$ cat src/rtl/alu_div_sequencer.sv
// Unsigned 32-bit restoring divider that does all of its subtraction through an
// external ALU, one quotient bit per LOAD/WAIT pass.
//
// state | meaning
// IDLE  | ready for a request, last results held
// LOAD  | present {rem, next dividend bit} - divisor to the ALU
// WAIT  | hold ALU inputs ALU_WAIT cycles, capture on the last one
// DONE  | result valid, waiting for out_ready
module alu_div_sequencer #(
    parameter int unsigned ALU_WAIT = 1
) (
    input  logic        clk,
    input  logic        reset_n,
    input  logic        in_valid,
    output logic        in_ready,
    input  logic [31:0] dividend,
    input  logic [31:0] divisor,
    output logic        out_valid,
    input  logic        out_ready,
    output logic [31:0] quotient,
    output logic [31:0] remainder,
    output logic        div_by_zero,
    output logic [31:0] alu_operandA,
    output logic [31:0] alu_operandB,
    output logic [2:0]  alu_command,
    input  logic [31:0] alu_result,
    input  logic        alu_carryout
);

    typedef enum logic [1:0] {IDLE, LOAD, WAIT, DONE} state_t;

    localparam logic [2:0] CMD_SUB   = 3'd1;
    localparam logic [3:0] WAIT_LOAD = 4'(ALU_WAIT - 1);

    state_t      state, state_nxt;
    logic [31:0] dvd, dsr, rem, q;
    logic [4:0]  bit_idx;
    logic [3:0]  wait_cnt;
    logic        rem_msb;
    logic        take_sub;
    logic [31:0] rem_cap, q_cap;

    assign in_ready  = (state == IDLE);
    assign out_valid = (state == DONE);

    // A set pre-shift MSB means the true partial remainder is >= 2^32, so the
    // subtraction must be taken even though the ALU reports a borrow.
    assign take_sub = alu_carryout || rem_msb;
    assign rem_cap  = take_sub ? alu_result : alu_operandA;
    assign q_cap    = q | ({31'b0, take_sub} << bit_idx);

    always_comb begin
        state_nxt = state;
        case (state)
            IDLE: if (in_valid) state_nxt = (divisor == 32'd0) ? DONE : LOAD;
            LOAD: state_nxt = WAIT;
            WAIT: if (wait_cnt == 4'd0) state_nxt = (bit_idx == 5'd0) ? DONE : LOAD;
            DONE: if (out_ready) state_nxt = IDLE;
            default: state_nxt = IDLE;
        endcase
    end

    always_ff @(posedge clk or negedge reset_n) begin
        if (!reset_n) begin
            state        <= IDLE;
            dvd          <= '0;
            dsr          <= '0;
            rem          <= '0;
            q            <= '0;
            bit_idx      <= '0;
            wait_cnt     <= '0;
            rem_msb      <= 1'b0;
            quotient     <= '0;
            remainder    <= '0;
            div_by_zero  <= 1'b0;
            alu_operandA <= '0;
            alu_operandB <= '0;
            alu_command  <= '0;
        end else begin
            state <= state_nxt;
            case (state)
                IDLE: begin
                    if (in_valid) begin
                        alu_command <= CMD_SUB;
                        div_by_zero <= 1'b0;
                        if (divisor == 32'd0) begin
                            quotient    <= '1;
                            remainder   <= dividend;
                            div_by_zero <= 1'b1;
                        end else begin
                            dvd     <= dividend;
                            dsr     <= divisor;
                            rem     <= '0;
                            q       <= '0;
                            bit_idx <= 5'd31;
                        end
                    end
                end
                LOAD: begin
                    alu_operandA <= {rem[30:0], dvd[bit_idx]};
                    alu_operandB <= dsr;
                    alu_command  <= CMD_SUB;
                    rem_msb      <= rem[31];
                    wait_cnt     <= WAIT_LOAD;
                end
                WAIT: begin
                    if (wait_cnt == 4'd0) begin
                        rem <= rem_cap;
                        q   <= q_cap;
                        if (bit_idx == 5'd0) begin
                            quotient  <= q_cap;
                            remainder <= rem_cap;
                        end else begin
                            bit_idx <= bit_idx - 5'd1;
                        end
                    end else begin
                        wait_cnt <= wait_cnt - 4'd1;
                    end
                end
                default: ;
            endcase
        end
    end

endmodule

$ cat config.mk
export PLATFORM = asap7
export DESIGN_NAME = alu_div_sequencer
export DESIGN_NICKNAME = d
export VERILOG_FILES = /design/src/rtl/alu_div_sequencer.sv
export SDC_FILE = /design/constraint.sdc
export NUM_CORES = 1
export LEC_CHECK = 0
export ABC_AREA = 1
export BUFFER_PORTS_ARGS = -buffer_cell BUFx2_ASAP7_75t_R
export CAP_MARGIN = 10
export CORE_MARGIN = 0.75
export CORE_UTILIZATION = 47
export CORNER = TC
export DETAILED_ROUTE_END_ITERATION = 6
export PLACE_DENSITY = 0.8
export SLEW_MARGIN = 20
export SYNTH_ARGS = -nofsm -noshare
export SYNTH_HDL_FRONTEND = slang
export SYNTH_SLANG_ARGS = --single-unit
$ cat constraint.sdc
# times in ps, capacitances in fF
create_clock -name clk -period 400 [get_ports clk]
set_input_delay 40 -clock clk [delete_from_list [all_inputs] [get_ports clk]]
set_output_delay 40 -clock clk [all_outputs]
set_load 1 [all_outputs]
==> results of run 1 <==
[kinds of logic after synthesis]
logic type / Yosys count / share of synthesized area (%)
flops: 270 / 46.3
simple gates: 626 / 30.7
other cells: 2 / 0.0396
buf+inv: 346 / 8.75
compound gates: 320 / 14.1
[how the worst max path moves through the flow]
stage / startpoint / to / slack (ps) / cells past startpoint
after CTS: state[0]$_DFFE_PN0P_ / bit_idx[1]$_DFFE_PN0P_ / 40 / 6
after global placement: state[0]$_DFFE_PN0P_ / bit_idx[1]$_DFFE_PN0P_ / 50 / 6
after global routing: state[0]$_DFFE_PN0P_ / bit_idx[1]$_DFFE_PN0P_ / 26 / 6
final: bit_idx[3]$_DFFE_PN0P_ / quotient[28]$_DFFE_PN0P_ / 35 / 8
after detailed placement: state[0]$_DFFE_PN0P_ / bit_idx[3]$_DFFE_PN0P_ / 40 / 6
after floorplan: bit_idx[0]$_DFFE_PN0P_ / quotient[0]$_DFFE_PN0P_ / 87 / 10
[report_power, final]
part / leakage (nW) / switching, mW / internal (mW)
clock: 10.3 / 0.284 / 0.340
sequential: 43.7 / 0.211 / 1.21
combinational: 124 / 1.52 / 0.942
total: 178 / 2.02 / 2.49
[what timing repair did]
action                                 4_1_cts  5_1_grt
resized for setup                            0        0
endpoints found under the hold margin       93        4
hold buffers                               133        2
[flip-flops by register name, summed over array words and instances (netlist names), 4 cells and up]
signal        cells
alu_operandA     32
wait_cnt          4
bit_idx           5
q                32
remainder        32
dsr              32
quotient         32
alu_operandB     32
rem              32
dvd              32
[layer usage]
metal / global-route usage, % / wire length [um]
M6: 0 / 0
M7: 0 / 0
M4: 1.84 / 474
M3: 21.7 / 2360
M2: 24.5 / 1590
M5: 2.46 / 177
[worst max-delay path, delay by kind of cell (launching register included)]
kind          cells  cell delay (ps)
simple gates      7              186
flops             1               83
buf+inv           1               54
[per-stage QoR]
step | worst slack [ps] | instances | utilization [%] | hold slack, ps | cell area (um2)
detailed placement | 40.2 | 2166 | 53.5 | 47.0 | 250
CTS | 40.3 | 2328 | 57.1 | 1.73 | 267
global placement | 50.4 | 2166 | 53.5 | 46.9 | 250
floorplan | 86.8 | 1834 | - | 18.8 | 233
global route | 26.4 | 2332 | 57.3 | 7.05 | 268
finish | 34.7 | 2332 | 57.3 | 10.2 | 268
[placed cells by master (no fill, tap or decap), types with 6 or more instances in the layout]
master         n
AND2x2         7
NAND3x1       76
AO21x1       202
OA21x2        32
INVx1        250
BUFx6f        12
BUFx8          8
NOR2x1       205
DFFASRHQNx1  270
TIEHIx1      270
NAND2x2      125
BUFx16f       14
BUFx2        368
OR2x2          6
NAND2x1      182
AND3x1        16
BUFx3         15
OAI21x1       50
AOI21x1       22
OAI22x1       11
[area by class of cell]
type	instances	area, um2
Multi-Input combinational cell	946	99.1
Clock inverter	3	0.510
Tie cell	272	11.9
Inverter	256	11.3
Timing Repair Buffer	399	31.6
Clock buffer	26	6.47
Sequential cell	270	102
Fill cell	2238	200
Tap cell	160	4.67
==> summary.md, run 1 <==
| Metric | Value |
|---|---|
| Final wirelength | `between 4000 and 5000 um` |
| Achievable frequency | `~2700 MHz` |
| Longest Clk Path Bufs | `3` |
| Slew headroom | `38.3%` |
| GRT overflow | `0` |
| Critical R2R Launch | `bit_idx[3]$_DFFE_PN0P_` |
| Synth area leader | `DFFASRHQNx1` |
| Cts bufs inserted | `17` |
| Hold Crit Class | `input pin to asynchronous set/reset pin` |
| TritonCTS clock tree | `built` |
| Area Overhead vs Synth | `21.3%` |
| Kind of start point of the critical path | `register` |
| Arrival @ worst endpoint | `roughly 440 ps` |
| Final number of hold-violating endpoints | `0` |
| Final setup fails | `0` |
| Worst slew pin tran | `197 ps` |
| Peak VDD IR | `7.78 mV` |
| R2r endpoint | `quotient[28]$_DFFE_PN0P_` |
| Register area share after synthesis | `46.3%` |
| Status | `finished, final reports clean` |
| R2r setup slk | `about 35 ps` |
| Min Tclk post-route | `365 ps` |
| Count of pins over their slew limit | `0` |
| CTS Sinks | `270` |
| Initial core utilization | `between 40% and 50%` |
| Total GRT Usage | `10.3%` |
| # DRC | `0` |
| Main synth FF type | `DFFASRHQNx1` |
| Setup Buffers After CTS | `0` |
| CTS root buf | `BUFx8` |
| I/O pin total | `between 200 and 250` |
| DR vias | `between 15,000 and 20,000` |
| Critical-path top delay cell | `DFFASRHQNx1` |
| CP most frequent cell | `NAND2x2` |
| Period utilisation layout | `91.3%` |
| GP Congestion | `roughly 0.55` |
| Crit Path Class | `register to register` |
| Drt first pass iters | `6` |
| Worst r2r path cells | `8` |
| Die ar. | `around 540 um2` |
| Count leader, synth | `DFFASRHQNx1` |
| Core ar. | `roughly 470 um2` |
| Cell breakdown of the critical path | `NAND2x2 -> NOR2x2 -> NAND2x2 -> AND2x4 -> NOR2x2 -> BUFx6f -> NAND3x1 -> NAND2x2` |
| Clock Skew | `approximately 8.2 ps` |
| CP peak stage delay | `approximately 83 ps` |
| Synth warnings | `1` |
| Fraction of layout instances using a drive strength above 1 | `28.1%` |
| Register clock-pin slew on the reported worst setup and hold paths | `19 ps` |
| Number of max-cap violations | `0` |
| Synth top area share | `46.3%` |
| RSZ-0062 raised after global routing | `no` |
| CTS H-tree lvls | `1` |
| ANT nets after route | `0` |
| CP Data Required Time | `between 400 and 500 ps` |
| Setup crit end kind | `register` |
| Critical path peak fanout | `64` |
| Nets | `approximately 2,300` |
| Largest net degree at the start of global routing | `146` |
| Power Total | `approximately 4.5 mW` |
| DPL Wire Length | `about 3200 um` |
| Syn avg cell area | `~0.14 um2` |
| Standard-cell row count | `80` |
| Synth top cells by count | `DFFASRHQNx1 (270), INVx1 (252), NOR2x1 (205)` |
| Post-synthesis cell area | `between 200 and 250 um2` |
| Vias in the first global route | `14,536` |
| PwrDens | `16,800 nW/um2` |
| Die width | `23.2 um` |
| PortBufs | `between 200 and 250` |
| Syn Inst Count | `roughly 1,600` |
| Unique cell type count in the Yosys netlist | `29` |
| Fin Setup TNS | `0 ps` |
| Async SR Flop Fraction | `between 90% and 100%` |
| Via-to-Cell Ratio | `6.51` |
| Routed length per instance | `approximately 2.0 um` |
| Static Leak | `about 180 nW` |
| Worst-skew pair later-pin latency | `around 87 ps` |
| Chip Height | `23.2 um` |
| Top cells by area, synth | `DFFASRHQNx1 (46%), NAND2x2 (8.3%), NOR2x1 (8.1%)` |
| First-pass GRT wire length | `approximately 7300 um` |
| Register bit total from synthesis | `270` |
| # diodes | `0` |
| Starting DRT DRC Count | `362` |
Note: power is estimated with default switching activity, not from simulation.
==> run 2, diff against run 1 <==
Settings changed: PLACE_DENSITY 0.8 to 0.69.
==> run 2 against run 1 <==
- sequential power about the same
- clock skew increased by 5.4 ps
- critical path depth unchanged
- die area unchanged
- count of clock-buffer cells in the layout fell by 4
- sequential share of layout area up 0.054 points
- cell area shrank 0.14%
- non-clock buffer count shrank 3
- worst hold slack lost 5.7 ps
- routed wire length is 0.15% lower
- global-route usage up 0.066 points
- critical path type unchanged
- largest cell class unchanged
==> summary.md, run 2 (synthesized netlist as in run 1, its figures left out) <==
| Metric | Value |
|---|---|
| Status | `finished, final reports clean` |
| Vias in the first global route | `~14,000` |
| Standard-cell row count | `80` |
| Nets | `about 2,300` |
| CTS root buf | `BUFx8` |
| Bufs and invs on worst path | `1` |
| Core ar. | `around 470 um2` |
| Critical-path top delay cell | `DFFASRHQNx1` |
| Min Tclk post-route | `a little under 400 ps` |
| First-pass GRT wire length | `approximately 7300 um` |
| Hold Crit Class | `input pin to register` |
| PortBufs | `roughly 230` |
| I/O pin total | `235` |
| Count of pins over their slew limit | `0` |
| Worst slew pin tran | `199 ps` |
| PwrDens | `16,900 nW/um2` |
| Fraction of layout instances using a drive strength above 1 | `about 28%` |
| CTS H-tree lvls | `1` |
| Chip Height | `23.2 um` |
| Clock Skew | `~14 ps` |
| Commonest non-fill, non-tap cell in the layout | `BUFx2` |
| Number of max-cap violations | `0` |
| Drt first pass iters | `3` |
| CP Data Required Time | `477 ps` |
| Clock share of power | `between 10% and 20%` |
| Static Leak | `176 nW` |
| Sequential power share | `31.6%` |
| Area after DPL | `between 200 and 250 um2` |
| Via-to-Cell Ratio | `between 6 and 7` |
| # DRC | `0` |
| CTS Sinks | `270` |
| Total GRT Usage | `between 10% and 20%` |
| Post-layout instance area | `~270 um2` |
| GRT overflow | `0` |
| # diodes | `0` |
| Fin Setup TNS | `0 ps` |
| Initial core utilization | `about 47%` |
| CP most frequent cell | `NAND2x2` |
| RSZ-0062 raised after global routing | `no` |
| Final wirelength | `between 4000 and 5000 um` |
| Starting DRT DRC Count | `around 250` |
| Worst-skew pair later-pin latency | `94 ps` |
| GP Congestion | `0.569` |
| Most frequent cells in the layout | `BUFx2 (365), DFFASRHQNx1 (270), TIEHIx1 (270)` |
| Area Overhead vs Synth | `21.2%` |
| Final number of hold-violating endpoints | `0` |
| Largest net degree at the start of global routing | `90` |
| Critical path peak fanout | `64` |
| DPL Wire Length | `around 3200 um` |
| Final core utilization | `between 50 and 60%` |
| Peak VDD IR | `slightly above 7 mV` |
| Power Total | `approximately 4.5 mW` |
| Die ar. | `between 500 and 600 um2` |
| CP peak stage delay | `approximately 88 ps` |
| ANT nets after route | `0` |
| Cell breakdown of the critical path | `NAND2x2 -> NOR2x2 -> NAND2x2 -> AND2x4 -> NOR2x2 -> BUFx6f -> NAND3x1 -> NAND2x2` |
| Longest Clk Path Bufs | `3` |
| DR vias | `~15,000` |
| Crit Path Class | `register to register` |
| Period utilisation layout | `97.0%` |
| Setup Buffers After CTS | `0` |
| Slew headroom | `between 30% and 40%` |
| Kind of start point of the critical path | `register` |
| Comb pwr share | `roughly 54%` |
| P_int | `2.47 mW` |
| Routed length per instance | `~2.0 um` |
| Register clock-pin slew on the reported worst setup and hold paths | `around 24 ps` |
| Final setup fails | `0` |
| Fillers | `about 2,400` |
| Die width | `between 20 and 25 um` |
| Sw Ratio | `a little under half` |
| TritonCTS clock tree | `built` |
| Psw | `approximately 2.0 mW` |
| Achievable frequency | `2580 MHz` |
| Setup crit end kind | `register` |
| Arrival @ worst endpoint | `465 ps` |
| CP top delay family | `simple AND/OR/NAND/NOR gates` |
| Cts bufs inserted | `18` |
| Post-CTS Hold Fix Bufs | `135` |
==> run 2: worst paths after layout <==
check                                        start                        to  slack, ps  cells after the start
min in group asynchronous                  reset_n         q[20]$_DFFE_PN0P_         12                      4
hold reg to reg            wait_cnt[2]$_DFFE_PN0P_   wait_cnt[2]$_DFFE_PN0P_         55                      1
hold / removal                        dividend[28]       dvd[28]$_DFFE_PN0P_          4                      4
max in group asynchronous                  reset_n       rem[29]$_DFFE_PN0P_        322                      4
setup / recovery            bit_idx[2]$_DFFE_PN0P_  quotient[13]$_DFFE_PN0P_         12                      8
setup reg to reg            bit_idx[2]$_DFFE_PN0P_  quotient[13]$_DFFE_PN0P_         12                      8
==> run 2: through the flow <==
stage / hold slack [ps] / worst slack, ps / instances
2_1_floorplan: 18.8 / 86.8 / 1834
5_1_grt: 0.0170 / 10.7 / 2332
3_3_place_gp: 55.6 / 44.8 / 2165
3_5_place_dp: 55.2 / 38.6 / 2165
4_1_cts: 1.66 / 36.2 / 2332
6_report: 4.48 / 12.0 / 2332
==> run 2: worst min-delay path, cell delays in order <==
cell and delay, ps:
BUFx2 15, BUFx2 20, BUFx2 20, AO21x1 20
==> run 2: area by class of cell <==
| class | instances | area, um2 | area share [%] |
|---|---|---|---|
| Tie cell | 272 | 11.9 | 4.45 |
| Sequential cell | 270 | 102 | 38.2 |
| Timing Repair Buffer | 396 | 30.5 | 11.4 |
| Tap cell | 160 | 4.67 | 1.74 |
| Multi-Input combinational cell | 946 | 99.1 | 37.0 |
| Clock inverter | 10 | 1.69 | 0.632 |
| Inverter | 256 | 11.3 | 4.24 |
| Clock buffer | 22 | 6.07 | 2.27 |
==> run 2: power by group through the flow <==
stage / clock network, mW / registers, mW / logic, mW
after floorplan: 0 / 1.40 / 2.08
after global placement: 0 / 1.44 / 2.40
after detailed placement: 0 / 1.44 / 2.42
after CTS: 0.662 / 1.43 / 2.44
after global routing: 0.685 / 1.44 / 2.56
final: 0.653 / 1.42 / 2.43
==> run 2: per-layer routing <==
| metal | vias up | global-route usage [%] | routed length [um] |
|---|---|---|---|
| M1 | 5704 | - | - |
| M2 | 8224 | 24.7 | 1730 |
| M4 | 182 | 2.29 | 418 |
| M6 | 0 | 0 | 0 |
| M3 | 773 | 21.8 | 2310 |
| M7 | - | 0 | 0 |
| M5 | 0 | 1.92 | 137 |
==> run 3, diff against run 2 <==
==> constraint.sdc (replaced) <==
# times in ps, capacitances in fF
create_clock -name clk -period 400 [get_ports clk]
set_input_delay 60 -clock clk [delete_from_list [all_inputs] [get_ports clk]]
set_output_delay 60 -clock clk [all_outputs]
set_load 1 [all_outputs]
==> run 3 against run 2 <==
- the flow now finishes with violations (negative setup slack)
- clock skew is 5.4 ps lower
- critical path type unchanged
- non-clock buffer count fell by 70
- count of clock-buffer cells in the layout rose by 1
==> summary.md, run 3 (synthesized netlist as in run 1, its figures left out) <==
| Metric | Value |
|---|---|
| Status | `complete, but fails checks` |
| Failing checks | `negative setup slack` |
| ANT nets after route | `0` |
| Die width | `around 23 um` |
| Slew headroom | `approximately 5.6%` |
| Fraction of layout instances using a drive strength above 1 | `between 20% and 30%` |
| Clock Skew | `approximately 8.2 ps` |
| Vias in the first global route | `13,922` |
| Kind of start point of the critical path | `register` |
| Crit Path Class | `register to register` |
| DPL Wire Length | `~3200 um` |
| Hold Crit Class | `input pin to asynchronous set/reset pin` |
| GRT overflow | `0` |
| RSZ-0062 raised after global routing | `no` |
| Cts bufs inserted | `17` |
| Chip Height | `23.2 um` |
| Final non-filler cell total | `approximately 2,300` |
| Critical path peak fanout | `64` |
| Arrival @ worst endpoint | `roughly 510 ps` |
| Starting DRT DRC Count | `270` |
| Setup crit end kind | `register` |
| Worst slew pin tran | `between 300 and 400 ps` |
| Final number of hold-violating endpoints | `0` |
| # diodes | `0` |
| Count of pins over their slew limit | `0` |
| Period utilisation layout | `109%` |
| CTS H-tree lvls | `1` |
| Placed cell count | `2,163` |
| Number of max-cap violations | `0` |
| CP Data Required Time | `roughly 480 ps` |
| First-pass GRT wire length | `7230 um` |
| # DRC | `0` |
| DR vias | `between 10,000 and 15,000` |
| Fillers | `2,432` |
| Standard-cell row count | `80` |
| Achievable frequency | `~2300 MHz` |
| CTS root buf | `BUFx8` |
| Post-route setup slack | `-35.7 ps` |
| Fin Setup TNS | `-530 ps` |
| Area Overhead vs Synth | `18.9%` |
| GP Congestion | `approximately 0.55` |
| I/O pin total | `approximately 240` |
| Nets | `approximately 2,200` |
| TritonCTS clock tree | `built` |
| Total GRT Usage | `10.4%` |
| Drt first pass iters | `4` |
| Most frequent cells in the layout | `BUFx2 (298), DFFASRHQNx1 (270), TIEHIx1 (270)` |
| PortBufs | `between 200 and 250` |
| Static Leak | `~170 nW` |
| Die ar. | `about 540 um2` |
| Final wirelength | `approximately 4600 um` |
| PwrDens | `around 17,000 nW/um2` |
| CTS Sinks | `270` |
| Via-to-Cell Ratio | `6.49` |
| Commonest non-fill, non-tap cell in the layout | `BUFx2` |
| Final setup fails | `22` |
| Initial core utilization | `a little under half` |
| Core ar. | `468 um2` |
| Longest Clk Path Bufs | `3` |
| Min Tclk post-route | `around 440 ps` |
| Worst-skew pair later-pin latency | `approximately 88 ps` |
| Register clock-pin slew on the reported worst setup and hold paths | `around 16 ps` |
| Peak VDD IR | `~7.6 mV` |
| Routed length per instance | `around 2.0 um` |
| Largest net degree at the start of global routing | `98` |
## run 3: changes by cell type in the layout (fill, tap and decap cells not counted), sizes merged
cell / previous run / this run
BUF: 418 / 349
CKINVDC: 3 / 1
INV: 263 / 262
## run 3: where the power goes
part	total [mW]	internal, mW	switching (mW)
registers	1.43	1.21	0.220
logic	2.44	0.942	1.50
clock network	0.635	0.334	0.301
total	4.51	2.48	2.02
## run 3: area by class of cell
class | instances | area (um2) | area share, %
sequential | 270 | 102 | 39.0
multi-input combinational | 946 | 99.1 | 37.7
timing repair buffer | 326 | 26.1 | 9.95
tie | 272 | 11.9 | 4.53
inverter | 256 | 11.3 | 4.32
clock buffer | 23 | 6.15 | 2.34
tap | 160 | 4.67 | 1.78
clock inverter | 7 | 0.933 | 0.355
## run 3: path summary, 6_finish.rpt
path / from / end / slack (ps) / cells after the start
setup / recovery: state[1]$_DFFE_PN0P_ / remainder[5]$_DFFE_PN0P_ / -36 / 8
hold / removal: reset_n / quotient[5]$_DFFE_PN0P_ / 2 / 2
setup reg to reg: state[1]$_DFFE_PN0P_ / remainder[5]$_DFFE_PN0P_ / -36 / 8
hold reg to reg: wait_cnt[2]$_DFFE_PN0P_ / wait_cnt[2]$_DFFE_PN0P_ / 57 / 1
max in group asynchronous: reset_n / alu_operandB[11]$_DFFE_PN0P_ / 256 / 3
min in group clk: divisor[3] / dsr[3]$_DFFE_PN0P_ / 11 / 3
## run 3: critical path, cell delays in order, from the launching register on
cell and delay [ps]:
DFFASRHQNx1 83, INVx2 24, NAND2x1 16, AO21x2 40, NAND2x2 24, NOR2x2 18, BUFx10 37, NAND3x1 79
NAND2x2 14
## run 3: repair_timing
item	CTS	global route
setup buffers	0	0
endpoints found under the hold margin	149	1
gates resized for setup	0	0
hold buffers	66	1
## run 3: through the flow
step	setup slack, ps	hold WS, ps	util [%]	cell area, um2	total power, mW
5_1_grt	22.8	0.0436	56.1	263	4.68
3_3_place_gp	43.4	54.9	53.6	251	3.86
4_1_cts	37.7	0.382	56.1	262	4.53
6_report	-35.7	1.53	56.1	263	4.51
2_1_floorplan	86.8	38.8	-	233	3.48
3_5_place_dp	41.3	57.0	53.6	251	3.89
## run 3: per-layer routing
layer,routed length [um],share of wire [%],track usage (%),vias to the layer above
M6,0,0,0,0
M7,0,0,0,-
M5,138,3.0,1.99,0
M1,-,-,-,5561
M4,447,9.7,2.39,168
M3,2310,50,21.5,806
M2,1690,37,24.8,8131
